[src/rtl/credit_sender_pkg.sv]
// Shared types and helpers for the credit_sender slice: skid-buffer
// occupancy encoding and the credit-counter width helper.
package credit_sender_pkg;

    typedef enum logic [1:0] {
        SKID_EMPTY = 2'd0,
        SKID_ONE   = 2'd1,
        SKID_TWO   = 2'd2
    } skid_state_t;

    // Counter must hold every value 0..n inclusive.
    function automatic int credit_width(input int n);
        return $clog2(n + 1);
    endfunction

endpackage

[src/rtl/credit_sender_if.sv]
// Link interfaces. stream: a word moves when valid && ready are both high at
// a rising edge; data is meaningful only while valid. flow: same, without ready.
interface stream_if #(parameter type T = logic [31:0]) ();
    T     data;
    logic valid;
    logic ready;

    modport send    (output data, output valid, input  ready);
    modport receive (input  data, input  valid, output ready);
endinterface

interface flow_if #(parameter type T = logic [31:0]) ();
    T     data;
    logic valid;

    modport send    (output data, output valid);
    modport receive (input  data, input  valid);
endinterface

[src/rtl/credit_sender_skid.sv]
// Two-entry skid buffer (head + spare) between two stream interfaces.
// ready is registered and reflects "spare entry empty" for the coming cycle.
module stream_skid
    import credit_sender_pkg::*;
#(
    parameter type T = logic [31:0]
) (
    input  logic          clock,
    input  logic          reset,
    stream_if.receive     receive,
    stream_if.send        send,
    output skid_state_t   o_state
);

    skid_state_t r_state;
    skid_state_t w_next;
    T            r_head;
    T            r_spare;
    logic        r_ready;
    logic        w_accept;
    logic        w_pop;
    logic        w_load_head_in;
    logic        w_load_head_spare;
    logic        w_load_spare;

    assign w_accept = receive.valid && r_ready;
    assign w_pop    = send.ready && (r_state != SKID_EMPTY);

    always_comb begin
        w_next            = r_state;
        w_load_head_in    = 1'b0;
        w_load_head_spare = 1'b0;
        w_load_spare      = 1'b0;
        case (r_state)
            SKID_EMPTY: begin
                if (w_accept) begin
                    w_next         = SKID_ONE;
                    w_load_head_in = 1'b1;
                end
            end
            SKID_ONE: begin
                if (w_accept && w_pop) begin
                    w_load_head_in = 1'b1;
                end else if (w_accept) begin
                    w_next       = SKID_TWO;
                    w_load_spare = 1'b1;
                end else if (w_pop) begin
                    w_next = SKID_EMPTY;
                end
            end
            SKID_TWO: begin
                // ready is low here, so only a pop can happen
                if (w_pop) begin
                    w_next            = SKID_ONE;
                    w_load_head_spare = 1'b1;
                end
            end
            default: w_next = SKID_EMPTY;
        endcase
    end

    always_ff @(posedge clock) begin
        if (!reset) begin
            r_state <= SKID_EMPTY;
            r_ready <= 1'b0;
        end else begin
            r_state <= w_next;
            r_ready <= (w_next != SKID_TWO);
        end
    end

    always_ff @(posedge clock) begin
        if (w_load_head_in) begin
            r_head <= receive.data;
        end else if (w_load_head_spare) begin
            r_head <= r_spare;
        end
        if (w_load_spare) begin
            r_spare <= receive.data;
        end
    end

    assign receive.ready = r_ready;
    assign send.valid    = (r_state != SKID_EMPTY);
    assign send.data     = r_head;
    assign o_state       = r_state;

endmodule

[src/rtl/credit_sender.sv]
// Transmit end of a credit-based link: buffers upstream words and issues them
// only while the downstream receiver has advertised free space.
module credit_sender
    import credit_sender_pkg::*;
#(
    parameter type T       = logic [31:0],
    parameter int  CREDITS = 32
) (
    input  logic                              clock,
    input  logic                              reset,
    stream_if.receive                         receiver,
    flow_if.send                              sender,
    flow_if.receive                           credit_in,
    output logic [credit_width(CREDITS)-1:0]  credit_count,
    output logic                              overflow
);

    localparam int            CW   = credit_width(CREDITS);
    localparam logic [CW-1:0] FULL = CW'(CREDITS);

    stream_if #(.T(T)) w_head ();

    skid_state_t   w_unused_skid_state;
    logic          w_unused_credit_data;
    logic [CW-1:0] r_count;
    logic          r_overflow;
    logic          r_valid;
    T              r_data;
    logic          w_issue;
    logic          w_ret;

    stream_skid #(.T(T)) u_skid (
        .clock   (clock),
        .reset   (reset),
        .receive (receiver),
        .send    (w_head),
        .o_state (w_unused_skid_state)
    );

    // Uses only the registered count, so a credit returned this cycle waits a cycle.
    assign w_issue      = w_head.valid && (r_count != '0);
    assign w_head.ready = w_issue;
    assign w_ret        = credit_in.valid;

    assign w_unused_credit_data = ^credit_in.data;

    always_ff @(posedge clock) begin
        if (!reset) begin
            r_count    <= FULL;
            r_overflow <= 1'b0;
        end else begin
            case ({w_issue, w_ret})
                2'b10: r_count <= r_count - CW'(1);
                2'b01: begin
                    if (r_count == FULL) begin
                        r_overflow <= 1'b1;
                    end else begin
                        r_count <= r_count + CW'(1);
                    end
                end
                default: r_count <= r_count;
            endcase
        end
    end

    always_ff @(posedge clock) begin
        if (!reset) begin
            r_valid <= 1'b0;
        end else begin
            r_valid <= w_issue;
        end
    end

    always_ff @(posedge clock) begin
        if (w_issue) begin
            r_data <= w_head.data;
        end
    end

    assign sender.valid = r_valid;
    assign sender.data  = r_data;
    assign credit_count = r_count;
    assign overflow     = r_overflow;

endmodule

[src/flat_wrapper.sv]
// flat-port wrapper written by rule: the top's interface ports become plain ports
module credit_sender_flat import credit_sender_pkg::*;
#(
    parameter type T       = logic [31:0],
    parameter int  CREDITS = 32
)
  (clock, reset, credit_count, overflow, receiver_data, receiver_valid, receiver_ready, sender_data, sender_valid, credit_in_data, credit_in_valid);
  stream_if #(.T(T)) receiver_i ();
  flow_if #(.T(T)) sender_i ();
  flow_if #(.T(T)) credit_in_i ();
  input  logic clock;
  input  logic reset;
  output logic [credit_width(CREDITS)-1:0] credit_count;
  output logic overflow;
  input wire logic [$bits(receiver_i.data)-1:0] receiver_data;
  input wire logic [$bits(receiver_i.valid)-1:0] receiver_valid;
  output wire logic [$bits(receiver_i.ready)-1:0] receiver_ready;
  output wire logic [$bits(sender_i.data)-1:0] sender_data;
  output wire logic [$bits(sender_i.valid)-1:0] sender_valid;
  input wire logic [$bits(credit_in_i.data)-1:0] credit_in_data;
  input wire logic [$bits(credit_in_i.valid)-1:0] credit_in_valid;
  assign receiver_i.data = receiver_data;
  assign receiver_i.valid = receiver_valid;
  assign receiver_ready = receiver_i.ready;
  assign sender_data = sender_i.data;
  assign sender_valid = sender_i.valid;
  assign credit_in_i.data = credit_in_data;
  assign credit_in_i.valid = credit_in_valid;
  credit_sender #(.T(T), .CREDITS(CREDITS)) u_core (.clock(clock), .reset(reset), .receiver(receiver_i), .sender(sender_i), .credit_in(credit_in_i), .credit_count(credit_count), .overflow(overflow));
endmodule
[config.mk]
export PLATFORM = ihp-sg13g2
export DESIGN_NAME = credit_sender_flat
export DESIGN_NICKNAME = d
export VERILOG_FILES = /design/src/rtl/credit_sender_pkg.sv /design/src/rtl/credit_sender_if.sv /design/src/rtl/credit_sender_skid.sv /design/src/rtl/credit_sender.sv /design/src/flat_wrapper.sv
export SDC_FILE = /design/constraint.sdc
export NUM_CORES = 1
export LEC_CHECK = 0
export BUFFER_PORTS_ARGS = -buffer_cell sg13g2_buf_2
export CAP_MARGIN = 30
export CORE_UTILIZATION = 43
export CTS_CLUSTER_SIZE = 4
export DETAILED_ROUTE_END_ITERATION = 12
export PLACE_DENSITY = 0.7
export SKIP_CTS_REPAIR_TIMING = 1
export SLEW_MARGIN = 20
export SYNTH_ARGS = -nofsm -noshare
export SYNTH_HDL_FRONTEND = slang
export SYNTH_SLANG_ARGS = --single-unit
[constraint.sdc]
create_clock -name clock -period 1.35 [get_ports clock]
set_clock_uncertainty 0.2 [all_clocks]
set_input_delay 0.135 -clock clock [delete_from_list [all_inputs] [get_ports clock]]
set_output_delay 0.135 -clock clock [all_outputs]
set_load 0.1 [all_outputs]
==> impl_metrics.sql, run 1 <==
INSERT INTO impl_metrics (metric_group, metric, value, unit) VALUES
('clocking', 'cts_buf_count', '17', ''),
('final_layout', 'nets', '703', ''),
('grt', 'grt_antenna_before_repair', '0', ''),
('logic_synthesis', 'ys.warnings.count', '1', ''),
('clocking', 'clock_sinks', '107', ''),
('place', 'port_buffers', '76', ''),
('die', 'die-height', '173', 'um'),
('logic_synthesis', 'ys_seq_area_share', '63.6', '%'),
('detailed_routing', 'drt-vias-per-instance', '5.12', ''),
('die', 'die_area', '0.0301', 'mm^2'),
('clocking', 'htreeDepth', '4', ''),
('sta', 'final-hold-violation-count', '0', ''),
('worst_setup_path', 'kind_of_cell_with_the_highest_combined_delay_on_the_critical_path', 'compound AO/OA/AOI/OAI gates', ''),
('detailed_routing', 'metal3_length', '5.97', 'mm'),
('place', 'dpl_worst_slack', '-0.0382', 'ns'),
('die', 'design.portCount', '109', ''),
('grt', 'groute.layer.metal4.usage', '0', '%'),
('die', 'initial_core_util', '44.0', '%'),
('final_layout', 'non_filler_cells_in_the_finished_layout', '648', ''),
('place', 'placedCellCount', '577', ''),
('sta', 'timing.final.setup_violations', '0', ''),
('logic_synthesis', 'mappedNetlistArea', '0.00824', 'mm^2'),
('pwr', 'p_int', '0.00685', 'W'),
('logic_synthesis', 'number_of_different_library_cells_in_the_post_synthesis_netlist', '29', ''),
('pwr', 'power.share.combinational', '26.4', '%'),
('grt', 'global_route.usage.metal3', '9.96', '%'),
('worst_setup_path', 'crit_path_cell_trace', 'nor3_2 -> buf_2 -> a221oi_1 -> buf_2 -> a221oi_1 -> a22oi_1 -> nand3b_1', ''),
('logic_synthesis', 'ys_seq_elements', '107', ''),
('die', 'placementRows', '36', ''),
('detailed_routing', 'metal2_length', '8.25', 'mm'),
('grt', 'grt_use_metal2', '16.1', '%'),
('sta', 'timing.final.crit_share', '96.9', '%'),
('flow_run', 'maxCapViolCount', '0', ''),
('worst_setup_path', 'crit_path_max_fanout', '6', ''),
('clocking', 'clock-root-buffer', 'sg13g2_buf_4', ''),
('detailed_routing', 'aggregate_routed_wire_length', '14.4', 'mm'),
('grt', 'via_count_of_the_first_global_routing_pass', '3423', ''),
('outcome', 'failed_checks', 'fanout limit', ''),
('detailed_routing', 'first_pass_iters', '4', ''),
('outcome', 'status', 'finished with violations', ''),
('sta', 'finalWorstPathRequiredPeriod', '1.31', 'ns'),
('hold_path', 'holdCritPathClass', 'flip-flop to flip-flop', ''),
('sta', 'fin_tns_setup', '0', 'ns'),
('clocking', 'clk-insertion-delay-late', '0.34', 'ns'),
('logic_synthesis', 'post_synth_mux_area_share', '15.0', '%'),
('pwr', 'switchingPower', '0.00278', 'W'),
('worst_setup_path', 'crit_start_category', 'flip-flop', ''),
('detailed_routing', 'drcViolationCount', '0', ''),
('final_layout', 'layout.cells.most_common_list', 'sg13g2_tiehi, sg13g2_dfrbpq_1, sg13g2_buf_2, sg13g2_mux2_1, sg13g2_inv_1', ''),
('pwr', 'sw_frac_of_total', '28.9', '%'),
('final_layout', 'antenna_cells', '0', ''),
('detailed_routing', 'antenna_violating_nets_post_route', '0', ''),
('logic_synthesis', 'synth_simple_gate_area_share', '5.97', '%'),
('final_layout', 'syn_to_final_growth', '35.7', '%'),
('die', 'die_w', '173', 'um'),
('grt', 'grt_pass1_wl', '21.9', 'mm'),
('clocking', 'cts.clk_slew.worst_paths', '0.04', 'ns'),
('pwr', 'clock_power_share', '18.3', '%'),
('worst_setup_path', 'timing.critical_path.required', '1.37', 'ns'),
('clocking', 'clock_tree.buffer_depth', '2', ''),
('sta', 'pins_over_their_fanout_limit', '1', ''),
('pwr', 'total_power', '0.00962', 'W'),
('sta', 'slew_headroom', '90.9', '%'),
('logic_synthesis', 'synth_xor_area_share', '0.352', '%'),
('worst_setup_path', 'cp_data_arrival_time', '1.33', 'ns'),
('logic_synthesis', 'mean_area_per_synthesized_cell', '22.4', 'um^2'),
('worst_setup_path', 'slowest_delay', '0.19', 'ns'),
('final_layout', 'layout_commonest_cell', 'sg13g2_tiehi', ''),
('detailed_routing', 'route.detailed.wl_per_inst', '22.2', 'um'),
('worst_setup_path', 'worst-path-buf-inv', '2', ''),
('sta', 'grt_setup_unrepaired', 'yes', '');
==> metal layers <==
metal   up-vias  share of wire, %
Metal1     1823                 -
Metal2     1446                57
Metal3       51                41
Metal4        0               1.4
Metal5        -                 0
==> worst min-delay path, cell delays in order (launching register included) <==
cell	delay [ns]
sg13g2_dfrbpq_1	0.18
sg13g2_inv_1	0.03
sg13g2_o21ai_1	0.06
==> flip-flops by register name, summed over array words and instances, names as in the netlist <==
register / flops
u_core.sender.data: 32
u_core.overflow: 1
u_core.u_skid.o_state: 2
u_core.credit_count: 6
u_core.u_skid.r_spare: 32
u_core.u_skid.receive.ready: 1
u_core.sender.valid: 1
u_core.u_skid.send.data: 32
==> through the flow <==
stage / util (%) / area, um^2 / hold WS, ns
detailed placement: 53.3 / 10000 / 0.0927
global route: 59.7 / 11200 / 0.117
floorplan: - / 9120 / 0.0215
CTS: 56.0 / 10500 / -0.224
global placement: 53.3 / 10000 / 0.0892
finish: 59.7 / 11200 / 0.102
==> cell families after synthesis <==
family          count (synthesis)
xor+xnor                        2
flops                         107
compound gates                 79
simple gates                   51
mux                            68
other cells                     1
buf+inv                        60
==> power by group through the flow <==
stage / registers (W) / logic, W / clock network [W]
after floorplan: 0.00662 / 0.000622 / 0
after global placement: 0.00534 / 0.00241 / 0
after detailed placement: 0.00537 / 0.00243 / 0
after CTS: 0.00532 / 0.00244 / 0.00180
after global routing: 0.00536 / 0.00267 / 0.00191
final: 0.00532 / 0.00254 / 0.00176
==> layout make-up <==
class	count	share of cell area, %
Tie cell	107	6.94
Inverter	39	1.91
Clock inverter	5	0.243
Sequential cell	107	47.0
Timing Repair Buffer	163	16.5
Clock buffer	27	4.15
Multi-Input combinational cell	200	23.2
==> synth_stat cells <==
master / count / area share, %
sg13g2_dfrbpq_1: 107 / 64
sg13g2_mux2_1: 68 / 15
sg13g2_inv_1: 39 / 2.6
sg13g2_o21ai_1: 36 / 4.0
sg13g2_a22oi_1: 34 / 4.5
sg13g2_nor2_1: 11 / 0.97
sg13g2_buf_1: 8 / 0.70
sg13g2_buf_2: 8 / 0.88
sg13g2_and2_1: 7 / 0.77
sg13g2_nand2_1: 6 / 0.53
sg13g2_a21oi_1: 5 / 0.55
sg13g2_nand3_1: 4 / 0.44
sg13g2_and3_1: 3 / 0.46
sg13g2_buf_8: 3 / 0.86
sg13g2_nand3b_1: 3 / 0.46
sg13g2_nand4_1: 3 / 0.40
sg13g2_nor3_2: 3 / 0.59
sg13g2_a21o_1: 2 / 0.31
sg13g2_a221oi_1: 2 / 0.35
sg13g2_buf_4: 2 / 0.35
sg13g2_nand2b_1: 2 / 0.22
sg13g2_nor2b_1: 2 / 0.22
sg13g2_nor3_1: 2 / 0.22
sg13g2_nor4_1: 2 / 0.26
sg13g2_or3_1: 2 / 0.31
sg13g2_or2_1: 1 / 0.11
sg13g2_tiehi: 1 / 0.088
sg13g2_xnor2_1: 1 / 0.18
sg13g2_xor2_1: 1 / 0.18
==> final timing paths <==
check,startpoint,end,cells after the start
worst max-delay path,u_core.credit_count[3],u_core.credit_count[4],7
worst min-delay path,u_core.u_skid.send.data[17],u_core.u_skid.send.data[17],2
worst max register to register,u_core.credit_count[3],u_core.credit_count[4],7
worst min register to register,u_core.u_skid.send.data[17],u_core.u_skid.send.data[17],2
Power figures use the tool's default switching activity.
==> inputs of run 2 (changes only) <==
- GPL_TIMING_DRIVEN: not set -> 0
- REMOVE_ABC_BUFFERS: not set -> 1
==> run 2 against run 1 <==
The run ends with hold timing, fanout limit, setup timing unresolved. Clock power fell by 6%. Sequential power barely moved. Core utilization up 0.95 points. Cell count is 1.1% lower. Critical endpoint is now u_core.u_skid.send.data[30]. Via count rose by 0.60%.
==> impl_metrics.sql, run 2 (synthesis gave the netlist of run 1 again) <==
INSERT INTO impl_metrics (metric_group, metric, value, unit) VALUES
('outcome', 'status', 'finished with violations', ''),
('outcome', 'failed_checks', 'hold timing, fanout limit, setup timing', ''),
('detailed_routing', 'antenna_violating_nets_post_route', '0', ''),
('sta', 'timing.final.crit_share', '114', '%'),
('grt', 'grt_pass1_wl', '22.8', 'mm'),
('die', 'die_area', '0.0301', 'mm^2'),
('clocking', 'htreeDepth', '4', ''),
('die', 'well_tap_count', '0', ''),
('worst_setup_path', 'timing.critical_path.required', '1.36', 'ns'),
('clocking', 'clk-insertion-delay-late', '0.34', 'ns'),
('hold_path', 'holdCritPathClass', 'input port to flip-flop', ''),
('detailed_routing', 'route.detailed.wl_per_inst', '24.1', 'um'),
('final_layout', 'layout_commonest_cell', 'sg13g2_tiehi', ''),
('worst_setup_path', 'crit_path_cell_trace', 'buf_8 -> nor3_2 -> nand3_1 -> and2_2 -> buf_8 -> or2_2 -> buf_8 -> o21ai_1', ''),
('worst_setup_path', 'r2r.worst_path.cells', '8', ''),
('die', 'design.portCount', '109', ''),
('detailed_routing', 'routed_length_on_metal4', '182', 'um'),
('pwr', 'power.ir.vdd_worst', '18.3', 'mV'),
('sta', 'timing.final.setup_violations', '63', ''),
('final_layout', 'syn_to_final_growth', '37.9', '%'),
('detailed_routing', 'aggregate_routed_wire_length', '15.4', 'mm'),
('sta', 'fmaxAchievable', '648', 'MHz'),
('pwr', 'total_power', '0.00962', 'W'),
('sta', 'fin_tns_setup', '-6.62', 'ns'),
('place', 'port_buffers', '76', ''),
('clocking', 'cts.clk_slew.worst_paths', '0.04', 'ns'),
('worst_setup_path', 'critPathMostFrequentCell', 'sg13g2_buf_8', ''),
('worst_setup_path', 'worst-path-buf-inv', '3', ''),
('clocking', 'cts_buf_count', '17', ''),
('worst_setup_path', 'worst_setup_path_end_kind', 'flip-flop', ''),
('die', 'placementRows', '36', ''),
('sta', 'final_max_slew_viol_count', '0', ''),
('grt', 'grt_antenna_before_repair', '0', ''),
('detailed_routing', 'metal3_length', '6.60', 'mm'),
('die', 'core_footprint', '0.0187', 'mm^2'),
('detailed_routing', 'via_count', '3340', ''),
('grt', 'largest_net_degree_at_the_start_of_global_routing', '17', ''),
('sta', 'finalWorstPathRequiredPeriod', '1.54', 'ns'),
('clocking', 'clock_sinks', '107', ''),
('worst_setup_path', 'crit_start_category', 'flip-flop', ''),
('clocking', 'tritoncts', 'built', ''),
('worst_setup_path', 'slowest_delay', '0.22', 'ns'),
('final_layout', 'layout.cells.most_common_list', 'sg13g2_tiehi, sg13g2_dfrbpq_1, sg13g2_buf_2, sg13g2_mux2_1, sg13g2_inv_1', ''),
('sta', 'pins_over_their_fanout_limit', '1', ''),
('die', 'initial_core_util', '44.0', '%'),
('clocking', 'clock-root-buffer', 'sg13g2_buf_4', ''),
('sta', 'grt_setup_unrepaired', 'yes', ''),
('grt', 'globalRouteTotalUtil', '6.69', '%'),
('sta', 'fin_hold_ws', '-0.0154', 'ns'),
('detailed_routing', 'drt_iter0_markers', '116', ''),
('die', 'die-height', '173', 'um'),
('sta', 'final-hold-violation-count', '1', ''),
('clocking', 'clock_tree.buffer_depth', '2', ''),
('worst_setup_path', 'cpMaxStageDelayCell', 'sg13g2_or2_2', ''),
('worst_setup_path', 'cp_data_arrival_time', '1.55', 'ns'),
('final_layout', 'antenna_cells', '0', ''),
('worst_setup_path', 'kind_of_cell_with_the_highest_combined_delay_on_the_critical_path', 'simple AND/OR/NAND/NOR gates', ''),
('final_layout', 'num-fill-cells', '944', ''),
('flow_run', 'maxCapViolCount', '0', ''),
('place', 'hpwl', '11.3', 'mm'),
('pwr', 'p_leak', '544', 'nW'),
('die', 'die_w', '173', 'um'),
('detailed_routing', 'metal2_length', '8.65', 'mm'),
('sta', 'slew_headroom', '91.2', '%'),
('worst_setup_path', 'setup.worst_path.class', 'flip-flop to flip-flop', ''),
('worst_setup_path', 'crit_path_max_fanout', '8', ''),
('detailed_routing', 'drcViolationCount', '0', ''),
('place', 'finalWeightedCongestion', '0.513', ''),
('detailed_routing', 'drt-vias-per-instance', '5.21', ''),
('final_layout', 'drive_above_1_share', '22.6', '%'),
('final_layout', 'nets', '706', ''),
('grt', 'via_count_of_the_first_global_routing_pass', '3401', ''),
('sta', 'slew_at_the_pin_with_the_worst_max_slew_slack', '0.221', 'ns'),
('sta', 'final_critical_path_setup_slack', '-0.193', 'ns'),
('detailed_routing', 'first_pass_iters', '4', ''),
('grt', 'overflow', '0', ''),
('hold_path', 'min_delay_path_depth', '5', ''),
('worst_setup_path', 'worstSetupPathDepth', '8', ''),
('pwr', 'power-per-cell-area', '846', 'mW/mm^2');
==> run 2: worst min-delay path, stage by stage <==
cell	delay [ns]
sg13g2_buf_2	0.06
sg13g2_nand2_1	0.06
sg13g2_mux2_1	0.11
sg13g2_o21ai_1	0.05
sg13g2_and2_1	0.07
==> run 2: area by class of cell <==
type	instances	area, um^2	share of cell area (%)
clock buffer	17	392	3.45
inverter	39	214	1.88
tie	107	777	6.83
clock inverter	5	27.2	0.239
timing repair buffer	166	2090	18.4
multi-input combinational	200	2610	23.0
sequential	107	5250	46.2
==> run 2: report_power, final <==
part | internal (W) | total (W) | switching [W]
Combinational | 0.000833 | 0.00264 | 0.00180
Sequential | 0.00511 | 0.00533 | 0.000223
Clock | 0.000907 | 0.00165 | 0.000741
==> run 2: through the flow <==
step | cells | cell area, um^2 | utilization, % | setup slack (ns)
after detailed placement | 558 | 9680 | 51.6 | -0.871
after CTS | 580 | 10100 | 53.9 | -0.894
after floorplan | 453 | 8780 | - | -1.17
after global placement | 529 | 9470 | 50.5 | -1.65
final | 641 | 11400 | 60.6 | -0.193
after global routing | 641 | 11400 | 60.6 | -0.277
==> run 2: path summary, 6_finish.rpt <==
| kind | to | slack (ns) | start |
|---|---|---|---|
| worst max-delay path | u_core.u_skid.send.data[30] | -0.19 | u_core.credit_count[0] |
| worst min-delay path | u_core.u_skid.o_state[0] | -0.02 | receiver_valid |
| worst max register to register | u_core.u_skid.send.data[30] | -0.19 | u_core.credit_count[0] |
| worst min register to register | u_core.u_skid.send.data[6] | 0.10 | u_core.u_skid.send.data[6] |
==> run 2: per-layer routing <==
layer / share of wire [%] / global-route usage [%] / vias to the layer above
Metal5: 0 / 0 / -
Metal1: - / - / 1815
Metal3: 43 / 10.5 / 33
Metal4: 1.2 / 0 / 0
Metal2: 56 / 16.9 / 1492
==> inputs of run 3 (changes only) <==
- SETUP_SLACK_MARGIN: not set -> 0.05
==> run 3 against run 2 <==
The run still ends with hold timing, fanout limit, setup timing unresolved. Flip-flop and latch count stayed put. Total power rose by 0.16%. Global-route usage unchanged. Via count rose by 0.12%. Critical path depth is the same. Largest power group unchanged. Hold slack is essentially flat. Combinational power hardly changed. Worst setup slack better by 0.0041 ns. Highest routed layer unchanged. Core utilization rose by 0.15 points. Fmax up 0.27%. Die area stayed put. Register-to-register slack barely moved.
==> impl_metrics.sql, run 3 (synthesis gave the netlist of run 1 again) <==
INSERT INTO impl_metrics (metric_group, metric, value, unit) VALUES
('grt', 'largest_net_degree_at_the_start_of_global_routing', '17', ''),
('final_layout', 'layout_commonest_cell', 'sg13g2_tiehi', ''),
('die', 'die-height', '173', 'um'),
('place', 'dpl_worst_slack', '-0.871', 'ns'),
('worst_setup_path', 'crit_start_category', 'flip-flop', ''),
('hold_path', 'min_delay_path_depth', '5', ''),
('die', 'die_area', '0.0301', 'mm^2'),
('detailed_routing', 'antenna_violating_nets_post_route', '0', ''),
('final_layout', 'drive_above_1_share', '22.8', '%'),
('final_layout', 'finish.instance_area', '0.0114', 'mm^2'),
('detailed_routing', 'drt-vias-per-instance', '5.22', ''),
('sta', 'final_max_slew_viol_count', '0', ''),
('final_layout', 'non_filler_cells_in_the_finished_layout', '641', ''),
('sta', 'slew_headroom', '91.2', '%'),
('worst_setup_path', 'regToRegStartpoint', 'u_core.credit_count[0]', ''),
('final_layout', 'nets', '706', ''),
('pwr', 'power-per-cell-area', '845', 'mW/mm^2'),
('grt', 'grt_pass1_wl', '22.8', 'mm'),
('hold_path', 'whs_endpoint', 'u_core.u_skid.o_state[0]', ''),
('clocking', 'clock_sinks', '107', ''),
('place', 'hpwl', '11.3', 'mm'),
('clocking', 'cts_buf_count', '17', ''),
('grt', 'overflow', '0', ''),
('worst_setup_path', 'worst_setup_path_end_kind', 'flip-flop', ''),
('detailed_routing', 'aggregate_routed_wire_length', '15.5', 'mm'),
('worst_setup_path', 'cpMaxStageDelayCell', 'sg13g2_or2_2', ''),
('clocking', 'cts.clk_slew.worst_paths', '0.04', 'ns'),
('detailed_routing', 'drcViolationCount', '0', ''),
('worst_setup_path', 'rr_endpoint', 'u_core.u_skid.send.data[30]', ''),
('flow_run', 'maxCapViolCount', '0', ''),
('detailed_routing', 'route.detailed.wl_per_inst', '24.2', 'um'),
('outcome', 'failed_checks', 'hold timing, fanout limit, setup timing', ''),
('sta', 'pins_over_their_fanout_limit', '1', ''),
('pwr', 'p_leak', '544', 'nW'),
('detailed_routing', 'drt_iter0_markers', '108', ''),
('hold_path', 'holdCritPathClass', 'input port to flip-flop', ''),
('sta', 'timing.final.crit_share', '114', '%'),
('sta', 'grt_setup_unrepaired', 'yes', ''),
('place', 'placedCellCount', '558', ''),
('sta', 'fin_hold_ws', '-0.0149', 'ns'),
('sta', 'fmaxAchievable', '650', 'MHz'),
('worst_setup_path', 'crit_path_cell_trace', 'buf_8 -> nor3_2 -> nand3_1 -> and2_2 -> buf_8 -> or2_2 -> buf_8 -> o21ai_1', ''),
('clocking', 'htreeDepth', '4', ''),
('sta', 'finalWorstPathRequiredPeriod', '1.54', 'ns'),
('sta', 'slew_at_the_pin_with_the_worst_max_slew_slack', '0.221', 'ns'),
('sta', 'timing.final.setup_violations', '63', ''),
('final_layout', 'antenna_cells', '0', ''),
('clocking', 'clk-insertion-delay-late', '0.34', 'ns'),
('worst_setup_path', 'slowest_delay', '0.22', 'ns'),
('die', 'die_w', '173', 'um'),
('place', 'postPlaceCellArea', '0.00968', 'mm^2'),
('sta', 'final-hold-violation-count', '1', ''),
('place', 'port_buffers', '76', ''),
('worst_setup_path', 'critPathMostFrequentCell', 'sg13g2_buf_8', ''),
('detailed_routing', 'first_pass_iters', '4', ''),
('die', 'design.portCount', '109', ''),
('die', 'placementRows', '36', ''),
('worst_setup_path', 'r2r.worst_path.cells', '8', ''),
('worst_setup_path', 'timing.critical_path.required', '1.36', 'ns'),
('die', 'initial_core_util', '44.0', '%'),
('die', 'core_footprint', '0.0187', 'mm^2'),
('outcome', 'status', 'finished with violations', ''),
('pwr', 'total_power', '0.00963', 'W'),
('final_layout', 'layout.cells.most_common_list', 'sg13g2_tiehi, sg13g2_dfrbpq_1, sg13g2_buf_2, sg13g2_mux2_1, sg13g2_inv_1', ''),
('detailed_routing', 'via_count', '3344', ''),
('final_layout', 'syn_to_final_growth', '38.2', '%'),
('grt', 'globalRouteTotalUtil', '6.69', '%'),
('worst_setup_path', 'crit_path_max_fanout', '8', ''),
('pwr', 'power.ir.vdd_worst', '18.3', 'mV'),
('clocking', 'clock-root-buffer', 'sg13g2_buf_4', ''),
('sta', 'final_critical_path_setup_slack', '-0.189', 'ns'),
('grt', 'via_count_of_the_first_global_routing_pass', '3401', ''),
('clocking', 'tritoncts', 'built', ''),
('grt', 'grt_antenna_before_repair', '0', ''),
('worst_setup_path', 'setup.worst_path.class', 'flip-flop to flip-flop', ''),
('die', 'well_tap_count', '0', ''),
('clocking', 'clock_tree.buffer_depth', '2', ''),
('place', 'finalWeightedCongestion', '0.513', ''),
('hold_path', 'hp-start', 'receiver_valid', ''),
('worst_setup_path', 'cp_data_arrival_time', '1.55', 'ns'),
('worst_setup_path', 'timing.reg2reg.setup_slack', '-0.19', 'ns');
[run 3: per-stage QoR]
step	utilization (%)	setup TNS, ns	hold slack (ns)
floorplan	-	-107.07	0.0215
global placement	50.5	-154.47	0.0881
detailed placement	51.6	-55.66	0.0902
CTS	53.9	-58.17	-0.223
global route	60.8	-12.04	0.00415
finish	60.8	-6.31	-0.0149
[run 3: how the worst max path moves through the flow]
| stage | start | to | slack, ns | depth (start not counted) |
|---|---|---|---|---|
| 3_3_place_gp | u_core.credit_count[0] | u_core.u_skid.r_spare[28] | -1.65 | 4 |
| 2_1_floorplan | u_core.credit_count[0] | u_core.sender.data[0] | -1.17 | 4 |
| 5_1_grt | u_core.credit_count[0] | u_core.u_skid.send.data[26] | -0.27 | 8 |
| 4_1_cts | u_core.credit_count[0] | u_core.u_skid.send.data[30] | -0.89 | 10 |
| 3_5_place_dp | u_core.credit_count[0] | u_core.u_skid.send.data[30] | -0.87 | 10 |
| 6_report | u_core.credit_count[0] | u_core.u_skid.send.data[30] | -0.19 | 8 |
[run 3: cell type report]
type                            instances  area (um^2)
Clock buffer                           17          392
Multi-Input combinational cell        200         2610
Fill cell                             938         7350
Inverter                               39          214
Timing Repair Buffer                  166         2120
Sequential cell                       107         5260
Tie cell                              107          777
Clock inverter                          5         27.2
[run 3: where the power goes]
part	internal (W)	switching (W)
Combinational	0.000841	0.00181
Clock	0.000907	0.000746
Sequential	0.00511	0.000222
Total	0.00686	0.00278
[run 3: metal layers]
layer / track usage [%] / vias to the layer above / wire length, um
Metal1: - / 1815 / -
Metal4: 0 / 0 / 191
Metal2: 16.9 / 1496 / 8620
Metal5: 0 / - / 0
Metal3: 10.5 / 33 / 6670
[run 3: critical path: cells and delay by family (launching register included)]
kind / cells / cell delay (ns)
and+or+nand+nor: 4 / 0.62
AOI/OAI and AO/OA: 1 / 0.10
DFF: 1 / 0.19
buffers and inverters: 3 / 0.29
